### src/rtl/muldiv_unit.sv
// Radix-2 iterative multiply/divide unit owning the HI/LO registers.
// One product or quotient bit per cycle; sign handling is done once on entry and once at completion.
module muldiv_unit #(
    parameter  int N  = 32,
    localparam int CW = $clog2(N + 1)
) (
    input  logic         clk,
    input  logic         reset,
    input  logic         start,
    input  logic [1:0]   op,
    input  logic [N-1:0] a,
    input  logic [N-1:0] b,
    input  logic         we_hi,
    input  logic         we_lo,
    input  logic [N-1:0] wdata,
    output logic         busy,
    output logic         done,
    output logic         dbz,
    output logic [N-1:0] hi,
    output logic [N-1:0] lo
);

    typedef enum logic [1:0] {
        S_IDLE = 2'd0,
        S_RUN  = 2'd1,
        S_FIN  = 2'd2
    } state_t;

    state_t          state_q;
    logic [CW-1:0]   cnt_q;
    logic            is_div_q;
    logic            neg_q;      // sign of product / quotient
    logic            rem_neg_q;  // sign of remainder (dividend sign)
    logic            dz_q;
    logic [N-1:0]    mcand_q;    // multiplicand or divisor magnitude
    logic [2*N-1:0]  acc_q;      // product accumulator; low half doubles as quotient/dividend
    logic [N-1:0]    rem_q;
    logic [N-1:0]    hi_q;
    logic [N-1:0]    lo_q;
    logic            busy_q;
    logic            done_q;
    logic            dbz_q;

    // Operand preparation for an accepted start
    logic            a_neg;
    logic            b_neg;
    logic [N-1:0]    a_mag;
    logic [N-1:0]    b_mag;

    always_comb begin
        a_neg = ~op[0] & a[N-1];
        b_neg = ~op[0] & b[N-1];
        a_mag = a_neg ? -a : a;
        b_mag = b_neg ? -b : b;
    end

    // One shift-add step and one restoring shift-subtract step
    logic [N:0]      mul_sum;
    logic [2*N-1:0]  acc_d;
    logic [N:0]      div_shift;
    logic [N:0]      div_diff;
    logic [N-1:0]    rem_d;
    logic [N-1:0]    quot_d;

    always_comb begin
        mul_sum   = {1'b0, acc_q[2*N-1:N]} + (acc_q[0] ? {1'b0, mcand_q} : {(N+1){1'b0}});
        acc_d     = {mul_sum, acc_q[N-1:1]};
        div_shift = {rem_q, acc_q[N-1]};
        div_diff  = div_shift - {1'b0, mcand_q};
        if (!div_diff[N]) begin
            rem_d  = div_diff[N-1:0];
            quot_d = {acc_q[N-2:0], 1'b1};
        end else begin
            rem_d  = div_shift[N-1:0];
            quot_d = {acc_q[N-2:0], 1'b0};
        end
    end

    // Sign fixup applied in FIN
    logic [2*N-1:0]  prod_fix;
    logic [N-1:0]    quot_fix;
    logic [N-1:0]    rem_fix;

    always_comb begin
        prod_fix = neg_q ? -acc_q : acc_q;
        quot_fix = neg_q ? -acc_q[N-1:0] : acc_q[N-1:0];
        rem_fix  = rem_neg_q ? -rem_q : rem_q;
    end

    // NOTE: every register here uses <= so all state updates see the pre-edge values.
    always_ff @(posedge clk) begin
        // NOTE: the synchronous reset also clears the datapath so an aborted operation leaves nothing behind.
        if (reset) begin
            state_q   <= S_IDLE;
            cnt_q     <= '0;
            is_div_q  <= 1'b0;
            neg_q     <= 1'b0;
            rem_neg_q <= 1'b0;
            dz_q      <= 1'b0;
            mcand_q   <= '0;
            acc_q     <= '0;
            rem_q     <= '0;
            hi_q      <= '0;
            lo_q      <= '0;
            busy_q    <= 1'b0;
            done_q    <= 1'b0;
            dbz_q     <= 1'b0;
        end else begin
            case (state_q)
                S_IDLE: begin
                    done_q <= 1'b0;
                    if (start) begin
                        is_div_q  <= op[1];
                        neg_q     <= a_neg ^ b_neg;
                        rem_neg_q <= a_neg;
                        dz_q      <= op[1] & (b == '0);
                        mcand_q   <= op[1] ? b_mag : a_mag;
                        acc_q     <= {{N{1'b0}}, (op[1] ? a_mag : b_mag)};
                        rem_q     <= '0;
                        cnt_q     <= CW'(N);
                        busy_q    <= 1'b1;
                        state_q   <= S_RUN;
                    end else begin
                        if (we_hi) hi_q <= wdata;
                        if (we_lo) lo_q <= wdata;
                    end
                end
                S_RUN: begin
                    cnt_q <= cnt_q - CW'(1);
                    if (is_div_q) begin
                        acc_q[N-1:0] <= quot_d;
                        rem_q        <= rem_d;
                    end else begin
                        acc_q <= acc_d;
                    end
                    if (cnt_q == CW'(1)) state_q <= S_FIN;
                end
                S_FIN: begin
                    if (!is_div_q) begin
                        hi_q <= prod_fix[2*N-1:N];
                        lo_q <= prod_fix[N-1:0];
                    end else begin
                        hi_q <= rem_fix;
                        lo_q <= dz_q ? {N{1'b1}} : quot_fix;
                    end
                    dbz_q   <= dz_q;
                    done_q  <= 1'b1;
                    busy_q  <= 1'b0;
                    state_q <= S_IDLE;
                end
                default: state_q <= S_IDLE;
            endcase
        end
    end

    assign busy = busy_q;
    assign done = done_q;
    assign dbz  = dbz_q;
    assign hi   = hi_q;
    assign lo   = lo_q;

endmodule

### config.mk
export PLATFORM = ihp-sg13g2
export DESIGN_NAME = muldiv_unit
export DESIGN_NICKNAME = d
export VERILOG_FILES = /design/src/rtl/muldiv_unit.sv
export SDC_FILE = /design/constraint.sdc
export NUM_CORES = 1
export LEC_CHECK = 0
export BUFFER_PORTS_ARGS = -buffer_cell sg13g2_buf_2
export CORE_ASPECT_RATIO = 0.6
export CORE_MARGIN = 30
export CORE_UTILIZATION = 45
export DETAILED_ROUTE_END_ITERATION = 10
export GPL_ROUTABILITY_DRIVEN = 0
export GPL_TIMING_DRIVEN = 0
export HOLD_SLACK_MARGIN = 0.12
export SKIP_LAST_GASP = 1
export SLEW_MARGIN = 5
export SYNTH_ARGS = -nofsm -noshare
export SYNTH_HDL_FRONTEND = slang
export SYNTH_SLANG_ARGS = --single-unit
### constraint.sdc
create_clock -name clk -period 5 [get_ports clk]
set_input_delay 1.5 -clock clk [delete_from_list [all_inputs] [get_ports clk]]
set_output_delay 1.5 -clock clk [all_outputs]
set_load 0.02 [all_outputs]
# Word level (Yosys, flattened, before mapping)

Index checks and enable logic that the tools add are counted.

$add $sub $neg: 8
Equality and inequality tests: 10
Mux-type cells: 34
Bitwise logic cells: 5
Reduce and logical (&&, ||, !) cells: 12

Operators with widths:

| operator                                                            | count |
|---|---|
| 32-bit 2-to-1 mux                                                   | 19 |
| 32-bit case mux with 2 select lines                                 | 3 |
| 64-bit 2-to-1 mux                                                   | 2 |
| 32-bit negator                                                      | 4 |
| 64-bit case mux with 2 select lines                                 | 1 |
| 64-bit negator                                                      | 1 |
| 32-bit by 32-bit adder with 33-bit output                           | 1 |
| 33-bit by 32-bit subtractor with 33-bit output                      | 1 |
| 32-bit logical NOT                                                  | 1 |
| 2-bit != test (second input constant)                               | 7 |
| 6-bit case mux with 2 select lines                                  | 1 |
| 3-bit AND reduction                                                 | 4 |
| 2-bit AND reduction                                                 | 4 |
| 6-bit by 1-bit == test with 1-bit output (second input constant)    | 1 |
| 6-bit 2-to-1 mux                                                    | 1 |
| 6-bit by 1-bit subtractor with 6-bit output (second input constant) | 1 |
| 2-bit 2-to-1 mux                                                    | 2 |
| 1-bit case mux with 2 select lines                                  | 2 |
| 2-bit case mux with 2 select lines                                  | 1 |
| 2-bit nonzero test                                                  | 2 |
| 1-bit bitwise AND                                                   | 3 |
| 2-bit by 1-bit == test with 1-bit output (second input constant)    | 1 |
| 2-bit == test (second input constant)                               | 1 |
| 2-bit logical NOT                                                   | 1 |
| 3 further kinds                                                     | 4 |

Register bits after elaboration: 207
Output and inout port bits: 67
Logic and storage cells: 84

# Logic depth before layout (Yosys ltp)

Gate-level depths: netlist of the first run.

Depth after elaboration: 6
Depth in mapped cells: 20
Depth with buffers taken out: 14

# Least setup slack after synthesis of the first run

No wires, ideal clock.

Path type: input-to-reg
From: input b[0]
To: register acc_q[30]
Arrival: 3.499 ns
Slack: 1.377 ns
Stages on the path: 17
Cell sequence: buf_2 or4_1 buf_1 nor4_2 nand4_1 buf_1 nor4_2 nand3b_1 nor3_1 nor2b_1 nand3_1 nor2_2 a21oi_1 xor2_1 and3_1 nor3_1 a21oi_1

Word-level cells in the longest chain between the ends: 5

Ends and longest elaborated chain:

| element                             | RTL line | source |
|---|---|---|
| from (decl)                         | 12       | `input logic [N-1:0] b,` |
| 32-bit negator                      | 54       | `b_mag = b_neg ? -b : b;` |
| 32-bit 2-to-1 mux                   | 54       |  |
| 32-bit 2-to-1 mux                   | 118      | `acc_q <= {{N{1'b0}}, (op[1] ? a_mag : b_mag)};` |
| 64-bit 2-to-1 mux                   | 112      | `if (start) begin` |
| 64-bit case mux with 2 select lines | 109      | `case (state_q)` |
| to (signal assigned)                | 118      |  |
| to (signal, indexed assignment)     | 131      | `acc_q[N-1:0] <= quot_d;` |
| to (decl)                           | 36       | `logic [2*N-1:0] acc_q;` |

No other way between the ends. The select of a mux whose other input is x is not followed.
A chain may end at the register's enable or synchronous reset.

# Worst setup path in the final report of the first run

From: register acc_q[0]
To: register acc_q[34]

Word-level cells in the longest chain between the ends: 4

Ends and longest elaborated chain:

| element                                   | RTL line | source |
|---|---|---|
| 32-bit 2-to-1 mux                         | 66       | `mul_sum = {1'b0, acc_q[2*N-1:N]} + (acc_q[0] ? {1'b0, mcand_q} : {(N+1){1'b0}});` |
| 32-bit by 32-bit adder with 33-bit output | 66       |  |
| 32-bit 2-to-1 mux                         | 130      | `if (is_div_q) begin` |
| 64-bit case mux with 2 select lines       | 109      |  |

No other way between the ends. The select of a mux whose other input is x is not followed.

==> results of run 1 <==
## where the power goes
| part | total [uW] | internal [uW] | switching (uW) |
|---|---|---|---|
| clock network | 1520 | 961 | 560 |
| logic | 968 | 310 | 658 |
| registers | 2370 | 2350 | 21.4 |
| total | 4860 | 3620 | 1240 |
## stage by stage
step / setup WS (ns) / utilization (%) / instances / instance area [um^2] / hold WS (ns)
6_report: 0.714 / 53.8 / 3250 / 39300 / 0.307
5_1_grt: 0.586 / 53.8 / 3250 / 39300 / 0.318
4_1_cts: 0.896 / 53.8 / 3250 / 39300 / 0.301
3_5_place_dp: 0.619 / 51.8 / 3216 / 37800 / 0.293
3_3_place_gp: 0.691 / 49.8 / 3018 / 36400 / 0.288
2_1_floorplan: 1.38 / - / 2858 / 34900 / 0.284
## state kept, by name (all words and copies together) (netlist names)
name / count
acc_q: 64
hi: 32
lo: 32
mcand_q: 32
rem_q: 32
cnt_q: 6
state_q: 2
busy: 1
dbz: 1
done: 1
dz_q: 1
is_div_q: 1
neg_q: 1
rem_neg_q: 1
## metal layers
layer	routed length (um)	vias up	GRT usage (%)
Metal3	61800	1088	25.6
Metal1	-	10100	-
Metal2	46500	9705	25.2
Metal5	3400	-	1.10
Metal4	6280	146	0.607
## cells in the mapped netlist, drive strengths merged
library cell	count	share of area, %
nor2b	48	1.3
and4	3	0.13
xnor2	158	6.9
mux2	52	2.8
and2	36	0.98
tiehi	1	0.022
nor4	40	1.6
inv	125	2.0
a21o	21	0.80
or3	7	0.27
buf	347	8.1
nand3b	10	0.38
a21oi	242	6.6
nor2	287	6.3
or2	43	1.2
a221oi	73	3.2
dfrbpq	207	30
a22oi	56	1.8
o21ai	250	6.8
xor2	85	3.7
nor3	63	1.9
or4	40	1.7
nand4	45	1.5
nand3	109	3.0
nand2b	44	1.2
and3	7	0.27
nand2	253	5.5
## cells by family (layout without fill, tap and decap cells)
logic type / Yosys count / in the layout
AO/OA/AOI/OAI: 642 / 642
XOR/XNOR: 243 / 243
buffers and inverters: 472 / 864
flip-flops: 207 / 207
multiplexers: 52 / 52
other: 1 / 207
AND/OR/NAND/NOR: 1035 / 1035
## worst paths after layout
check / cells past startpoint / start / to / slack (ns)
setup reg to reg: 19 / acc_q[0]$_SDFFE_PP0P_ / acc_q[34]$_SDFFE_PP0P_ / 0.71
setup / recovery: 19 / acc_q[0]$_SDFFE_PP0P_ / acc_q[34]$_SDFFE_PP0P_ / 0.71
hold / removal: 2 / hi[14]$_SDFFE_PP0P_ / hi[14]$_SDFFE_PP0P_ / 0.31
hold reg to reg: 2 / hi[14]$_SDFFE_PP0P_ / hi[14]$_SDFFE_PP0P_ / 0.31
## final cells by class
| cell class | count | area [um^2] |
|---|---|---|
| buffer | 347 | 2710 |
| clock buffer | 33 | 1500 |
| clock inverter | 1 | 5.44 |
| fill | 4364 | 33700 |
| inverter | 125 | 680 |
| multi-input combinational | 1972 | 19900 |
| sequential | 207 | 10100 |
| tie | 207 | 1500 |
| timing repair buffer | 358 | 2890 |
## worst max-delay path: stages (launching register included)
cell and delay, ns:
dfrbpq_1 0.17, buf_1 0.07, buf_4 0.12, buf_1 0.19
buf_1 0.18, buf_1 0.28, buf_1 0.23, buf_1 0.30
buf_1 0.17, buf_1 0.23, buf_1 0.16, buf_1 0.35
buf_1 0.30, buf_1 0.36, buf_1 0.30, buf_1 0.33
nand2_1 0.13, xnor2_1 0.13, a22oi_1 0.10, nor2_1 0.05
==> metrics.yaml, run 1 <==
cp_max_fo: 8
final_common_cell: "buf_1"
antenna_found_initial: 0
vias: 21000
irDropWorstVdd_mv: 4.12
wl_per_cell_um: 36.3
io_pins: 170
cts_sinks: 207
hpwl_um: 101000
postRouteAntennaNets: 0
tightest_slew_ns: 0.834
setup_viol: 0
hold_violations: 0
layout.nets: 3352
cts_tree: "built"
power_uw: 4860
final_cell_mix: "496 x buf_1, 285 x nor2_1, 252 x nand2_1"
grt_overflow: 0
synthToLayoutAreaGrowth_pct: 17.6
cts-resized-gates: 0
period_share_pct: 85.7
cp-start-kind: "register"
netlist_area_um2: 33400
rsz0062_at_grt: "no"
p_per_area_nw_per_um2: 124
finClkSkew_ns: 0.0147
grt_pass1_vias: 20700
drt_wl_total_um: 118000
htree_levels: 2
numCtsBuffers: 31
synthSimpleGateAreaFrac_pct: 27.0
fmax_mhz: 233
required_ns: 5.14
tns_ns: 0
port_buffers: 160
synth_xor_area_share_pct: 10.5
grt_max_degree: 9
period_minus_slack_ns: 4.29
cts_setup_buffers: 0
drv_fanout: 0
hp-class: "reg2reg"
initial_core_util_pct: 45.8
p_leak_uw: 2.27
clk_latency_ns: 0.27
cap_violations: 0
grt.total_usage_pct: 13.2
end_kind: "register"
tap_cells: 0
critPathKind: "reg2reg"
die_h_um: 271
layout-drive-gt1-share_pct: 8.03
synth.distinct_cells: 35
synth-compound-area-share_pct: 19.1
cts_root_buf: "buf_16"
drt_iter0_markers: 1473
grt_pass1_wl_um: 165000
syn_area_per_cell_um2: 12.6
synthMuxAreaShare_pct: 2.82
row_count: 55
synthCells: 2652
clockBufferDepth: 3
ys.warnings.count: 1
die_area_um2: 112000
worstPathArrival_ns: 4.42
status: "finished clean"
core_area_um2: 73000
drtPass1Iterations: 5
synth_comb_area_leader: "simple AND/OR/NAND/NOR gates"
synth-seq-area-share_pct: 30.3
hold_buffers: 0
antenna_cells: 0
die_x_um: 412
slew_headroom_pct: 66.8
drv_slew: 0
drt-vias-per-instance: 6.47
ys_ff_latch: 207
drc_errors: 0
path_clk_slew_ns: 0.03
Note: power is estimated with default switching activity, not from simulation.
==> run 2, diff against run 1 <==
- CORE_UTILIZATION: 45 -> 55
- PLACE_DENSITY: default -> 0.75
- clock period: 5 -> 5.4 ns (I/O delays scaled with it)
==> run 2 against run 1 <==
  * Global-route usage grew 2.1 points
  * Combinational power fell by 8.1%
  * Routed wire length fell by 2.2%
  * Worst hold slack got worse by 0.0037 ns
  * Power decreased by 7.5%
  * Sequential share of layout area did not move
  * Critical path depth fell by 4
==> metrics.yaml, run 2 (synthesis results as in run 1) <==
grt_pass1_vias: 20800
p_leak_uw: 1.47
p_int_uw: 3350
p_comb_share_pct: 19.8
dr_wl_metal3_um: 56600
cts_tree: "built"
final_common_cell: "buf_1"
layout-drive-gt1-share_pct: 8.03
fin_area_um2: 39300
cts-resized-gates: 0
cap_violations: 0
p_per_area_nw_per_um2: 114
period_share_pct: 80.4
sw_frac_of_total_pct: 25.4
worstRegToRegCells: 19
p_clk_share_pct: 31.4
final_util_pct: 65.5
period_minus_slack_ns: 4.34
antenna_cells: 0
htree_levels: 2
layout.nets: 3352
grt_pass1_wl_um: 163000
grt_max_degree: 9
hold_violations: 0
dr_wl_metal4_um: 8890
placedCellCount: 3216
vias: 21700
synthToLayoutAreaGrowth_pct: 17.6
drt_wl_total_um: 115000
drv_fanout: 0
worstSetupStartpoint: "a[2]"
reg2reg_setup_slack_ns: 1.14
largest_reg_flops: 64
setup_viol: 0
drv_slew: 0
final_cell_mix: "496 x buf_1, 285 x nor2_1, 252 x nand2_1"
cts_root_buf: "buf_16"
initial_core_util_pct: 55.7
end_kind: "register"
slew_headroom_pct: 68.7
cpPeakStageDelay_ns: 0.37
hold_buffers: 0
die_h_um: 251
tightest_slew_ns: 0.784
crit_slowest_cell: "nand4_1"
status: "finished clean"
top_register: "acc_q"
cp_max_fo: 5
required_ns: 5.54
wirelength_metal2_um: 45900
numCtsBuffers: 31
critPathKind: "in2reg"
path_buf_inv: 2
drt_iter0_markers: 2043
cts_setup_buffers: 0
hp-class: "reg2reg"
fmax_mhz: 230
crit_chain: "buf_2 -> nor4_2 -> nand4_1 -> nor4_2 -> nand4_1 -> nor4_2 -> nand3_1 -> nor3_2 -> nand3_1 -> or2_1 -> buf_4 -> o21ai_1 -> xor2_1 -> o21ai_1 -> a21o_1"
instances_no_fill: 3250
path_clk_slew_ns: 0.03
grt.total_usage_pct: 15.3
io_pins: 170
hpwl_um: 97800
row_count: 50
cts_sinks: 207
core_area_um2: 60100
antenna_found_initial: 0
crit_top_cell: "nor4_2"
r2r-end: "acc_q[42]$_SDFFE_PP0P_"
reg2reg_from: "acc_q[0]$_SDFFE_PP0P_"
dr.max_layer_used: "Metal5"
postRouteAntennaNets: 0
drc_errors: 0
placed_area_um2: 37800
wl_per_cell_um: 35.5
path_depth: 15
critPathTopFamily: "simple AND/OR/NAND/NOR gates"
clk_latency_ns: 0.27
worstPathArrival_ns: 4.48
switchingPower_uw: 1140
rsz0062_at_grt: "no"
critPathCapture: "mcand_q[30]$_SDFFE_PP0P_"
irDropWorstVdd_mv: 4.13
drtPass1Iterations: 5
power_uw: 4500
drt-vias-per-instance: 6.68
grt_overflow: 0
cp-start-kind: "input pin"
die_x_um: 378
clockBufferDepth: 3
port_buffers: 160
finClkSkew_ns: 0.00994
seqPwrFrac_pct: 48.8
tap_cells: 0
die_area_um2: 95000
tns_ns: 0
==> run 2: cell counts in the layout (fill, tap and decap cells not counted) <==
Identical to the previous run, type by type.
==> run 2: through the flow <==
| step | hold WS [ns] | setup WS, ns |
|---|---|---|
| 6_report | 0.303 | 1.06 |
| 5_1_grt | 0.322 | 0.946 |
| 4_1_cts | 0.299 | 1.16 |
| 3_5_place_dp | 0.293 | 0.867 |
| 3_3_place_gp | 0.287 | 1.03 |
| 2_1_floorplan | 0.284 | 1.66 |
==> run 2: routing by layer <==
layer | global-route usage (%) | vias to the layer above
Metal1 | - | 10100
Metal5 | 1.48 | -
Metal2 | 30.6 | 9906
Metal4 | 1.21 | 179
Metal3 | 28.0 | 1522
==> run 2: power by group through the flow <==
stage,combinational [uW],clock [uW],sequential (uW)
2_1_floorplan,501,0,2220
3_3_place_gp,774,0,2210
3_5_place_dp,847,0,2210
4_1_cts,852,1400,2190
5_1_grt,936,1460,2200
6_report,890,1410,2190
==> run 2: worst min-delay path by stage <==
stage / start / endpoint / depth (start not counted)
after floorplan: dz_q$_SDFFE_PP0P_ / dz_q$_SDFFE_PP0P_ / 2
after global placement: dbz$_SDFFE_PP0P_ / dbz$_SDFFE_PP0P_ / 2
after detailed placement: dbz$_SDFFE_PP0P_ / dbz$_SDFFE_PP0P_ / 2
after CTS: dbz$_SDFFE_PP0P_ / dbz$_SDFFE_PP0P_ / 2
after global routing: lo[4]$_SDFFE_PP0P_ / lo[4]$_SDFFE_PP0P_ / 2
final: dbz$_SDFFE_PP0P_ / dbz$_SDFFE_PP0P_ / 2
==> run 2: layout make-up <==
type | instances | area (um^2)
Buffer | 347 | 2710
Clock buffer | 33 | 1500
Clock inverter | 1 | 5.44
Fill cell | 3266 | 20700
Inverter | 125 | 680
Multi-Input combinational cell | 1972 | 19900
Sequential cell | 207 | 10100
Tie cell | 207 | 1500
Timing Repair Buffer | 358 | 2890
==> run 2: worst reg2reg max path: stages (launching register included) <==
cell and delay, ns:
dfrbpq_1 0.17, buf_1 0.07, buf_4 0.11, buf_1 0.19
buf_1 0.20, buf_1 0.28, buf_1 0.21, buf_1 0.27
buf_1 0.17, buf_1 0.24, buf_1 0.21, buf_1 0.36
buf_1 0.30, buf_1 0.34, buf_1 0.25, buf_1 0.34
nand2_1 0.15, xnor2_1 0.12, a22oi_1 0.11, nor2_1 0.05
==> run 3, diff against run 2 <==
- PLACE_DENSITY: 0.75 -> 0.78
- clock period: 5.4 -> 3.66 ns (I/O delays scaled with it)
==> run 3 against run 2 <==
  * Largest cell class unchanged
  * Clock-buffer cell count is the same
  * Non-clock buffer count grew 7
  * The flow now finishes with violations (negative setup slack)
  * Register-to-register slack lost 1.1 ns
  * Critical endpoint unchanged
  * Final area grew 0.22%
  * Die area is the same
  * Power grew 48%
==> metrics.yaml, run 3 (synthesis results as in run 1) <==
cts_sinks: 207
port_buffers: 160
dr_wl_metal3_um: 55300
hpwl_um: 96800
grt_max_degree: 9
cts_root_buf: "buf_16"
path_buf_inv: 4
drv_fanout: 0
slew_headroom_pct: 67.9
nFillCells: 3213
initial_core_util_pct: 55.7
tap_cells: 0
drt-vias-per-instance: 6.66
worstPathArrival_ns: 3.83
final_util_pct: 65.6
synthToLayoutAreaGrowth_pct: 17.9
tightest_slew_ns: 0.806
grt_pass1_vias: 20800
drt_iter0_markers: 2060
numCtsBuffers: 31
layout.nets: 3359
timing.final.ws_setup_ns: -0.0313
critPathKind: "in2reg"
cap_violations: 0
core_area_um2: 60100
io_pins: 170
drt_wl_total_um: 114000
p_per_area_nw_per_um2: 169
crit_slowest_cell: "o21ai_1"
antenna_cells: 0
wirelength_metal2_um: 44000
irDropWorstVdd_mv: 3.47
status: "finished with violations"
end_kind: "register"
fmax_mhz: 271
htree_levels: 2
antenna_found_initial: 0
power_uw: 6650
layout-drive-gt1-share_pct: 8.47
postRouteAntennaNets: 0
finClkSkew_ns: 0.0200
setup_viol: 1
die_area_um2: 95000
die_h_um: 251
drc_errors: 0
period_minus_slack_ns: 3.69
period_share_pct: 101
hp-class: "reg2reg"
final_common_cell: "buf_1"
die_x_um: 378
hold_violations: 0
vias: 21700
clk_latency_ns: 0.27
hold_buffers: 0
clockBufferDepth: 3
final_cell_mix: "490 x buf_1, 285 x nor2_1, 252 x nand2_1"
p_leak_uw: 1.48
drv_slew: 0
largest_reg_flops: 64
failed_checks: "negative setup slack"
wl_per_cell_um: 35.0
tns_ns: -0.0313
path_clk_slew_ns: 0.03
cpPeakStageDelay_ns: 0.29
placedCellCount: 3216
dr_wl_metal4_um: 9670
rsz0062_at_grt: "yes"
crit_chain: "buf_2 -> nor4_2 -> nand4_1 -> nor4_2 -> buf_2 -> nand4_1 -> buf_2 -> nor4_2 -> nand3_1 -> nor3_2 -> nand3_1 -> or2_1 -> buf_4 -> o21ai_1 -> xor2_1 -> o21ai_1 -> a21o_1"
cp-start-kind: "input pin"
grt_overflow: 0
cts_tree: "built"
cp_max_fo: 5
required_ns: 3.80
row_count: 50
grt_pass1_wl_um: 162000
critPathTopFamily: "simple AND/OR/NAND/NOR gates"
top_register: "acc_q"
grt.total_usage_pct: 15.2
drtPass1Iterations: 7
instances_no_fill: 3257
[run 3: cell types whose count changed in the layout (fill, tap and decap cells not counted)]
cell	delta
nor2b_1	-1
nor2b_2	+1
nor3_2	+1
buf_1	-6
nor3_1	-1
buf_2	+13
[run 3: area by class of cell]
cell class              instances  area (um^2)  area share [%]
clock inverters                 1         5.44          0.0138
flip-flops and latches        207        10100            25.7
tie cells                     207         1500            3.81
repair buffers                365         2960            7.52
plain buffers                 347         2710            6.87
inverters                     125          680            1.73
clock buffers                  33         1500            3.80
multi-input cells            1972        19900            50.5
[run 3: repair_timing]
| action | CTS | global route |
|---|---|---|
| pin swaps | 1 | 4 |
| setup buffers | 1 | 6 |
| resized for setup | 3 | 9 |
| setup endpoints to repair | 9 | 37 |
[run 3: metal layers]
| metal | part of all wire, % | vias to the layer above | global-route usage (%) |
|---|---|---|---|
| Metal1 | - | 10100 | - |
| Metal2 | 39 | 9782 | 30.0 |
| Metal3 | 48 | 1583 | 27.3 |
| Metal4 | 8.5 | 219 | 1.43 |
| Metal5 | 4.4 | - | 1.95 |
[run 3: path summary, 6_finish.rpt]
check	startpoint	end	slack, ns	depth (start not counted)
hold reg to reg	done$_SDFFE_PP0P_	done$_SDFFE_PP0P_	0.31	2
hold / removal	done$_SDFFE_PP0P_	done$_SDFFE_PP0P_	0.31	2
setup reg to reg	acc_q[0]$_SDFFE_PP0P_	acc_q[62]$_SDFFE_PP0P_	0.06	17
setup / recovery	a[2]	mcand_q[30]$_SDFFE_PP0P_	-0.03	17
[run 3: through the flow]
| stage | cell area, um^2 | worst slack, ns | hold WS [ns] |
|---|---|---|---|
| after floorplan | 34900 | 0.439 | 0.284 |
| after detailed placement | 37800 | -0.330 | 0.296 |
| after global routing | 39400 | -0.0602 | 0.316 |
| after CTS | 39300 | 0.0112 | 0.303 |
| after global placement | 36400 | -0.204 | 0.288 |
| final | 39400 | -0.0313 | 0.307 |
[run 3: where the power goes]
group          internal [uW]  switching, uW
registers               3210           27.7
logic                    425            890
clock network           1310            779
total                   4950           1700
[run 3: tightest hold or removal path: stages (launching register included)]
cell and delay (ns):
dfrbpq_1 0.18, nand2_1 0.04, a21oi_1 0.05
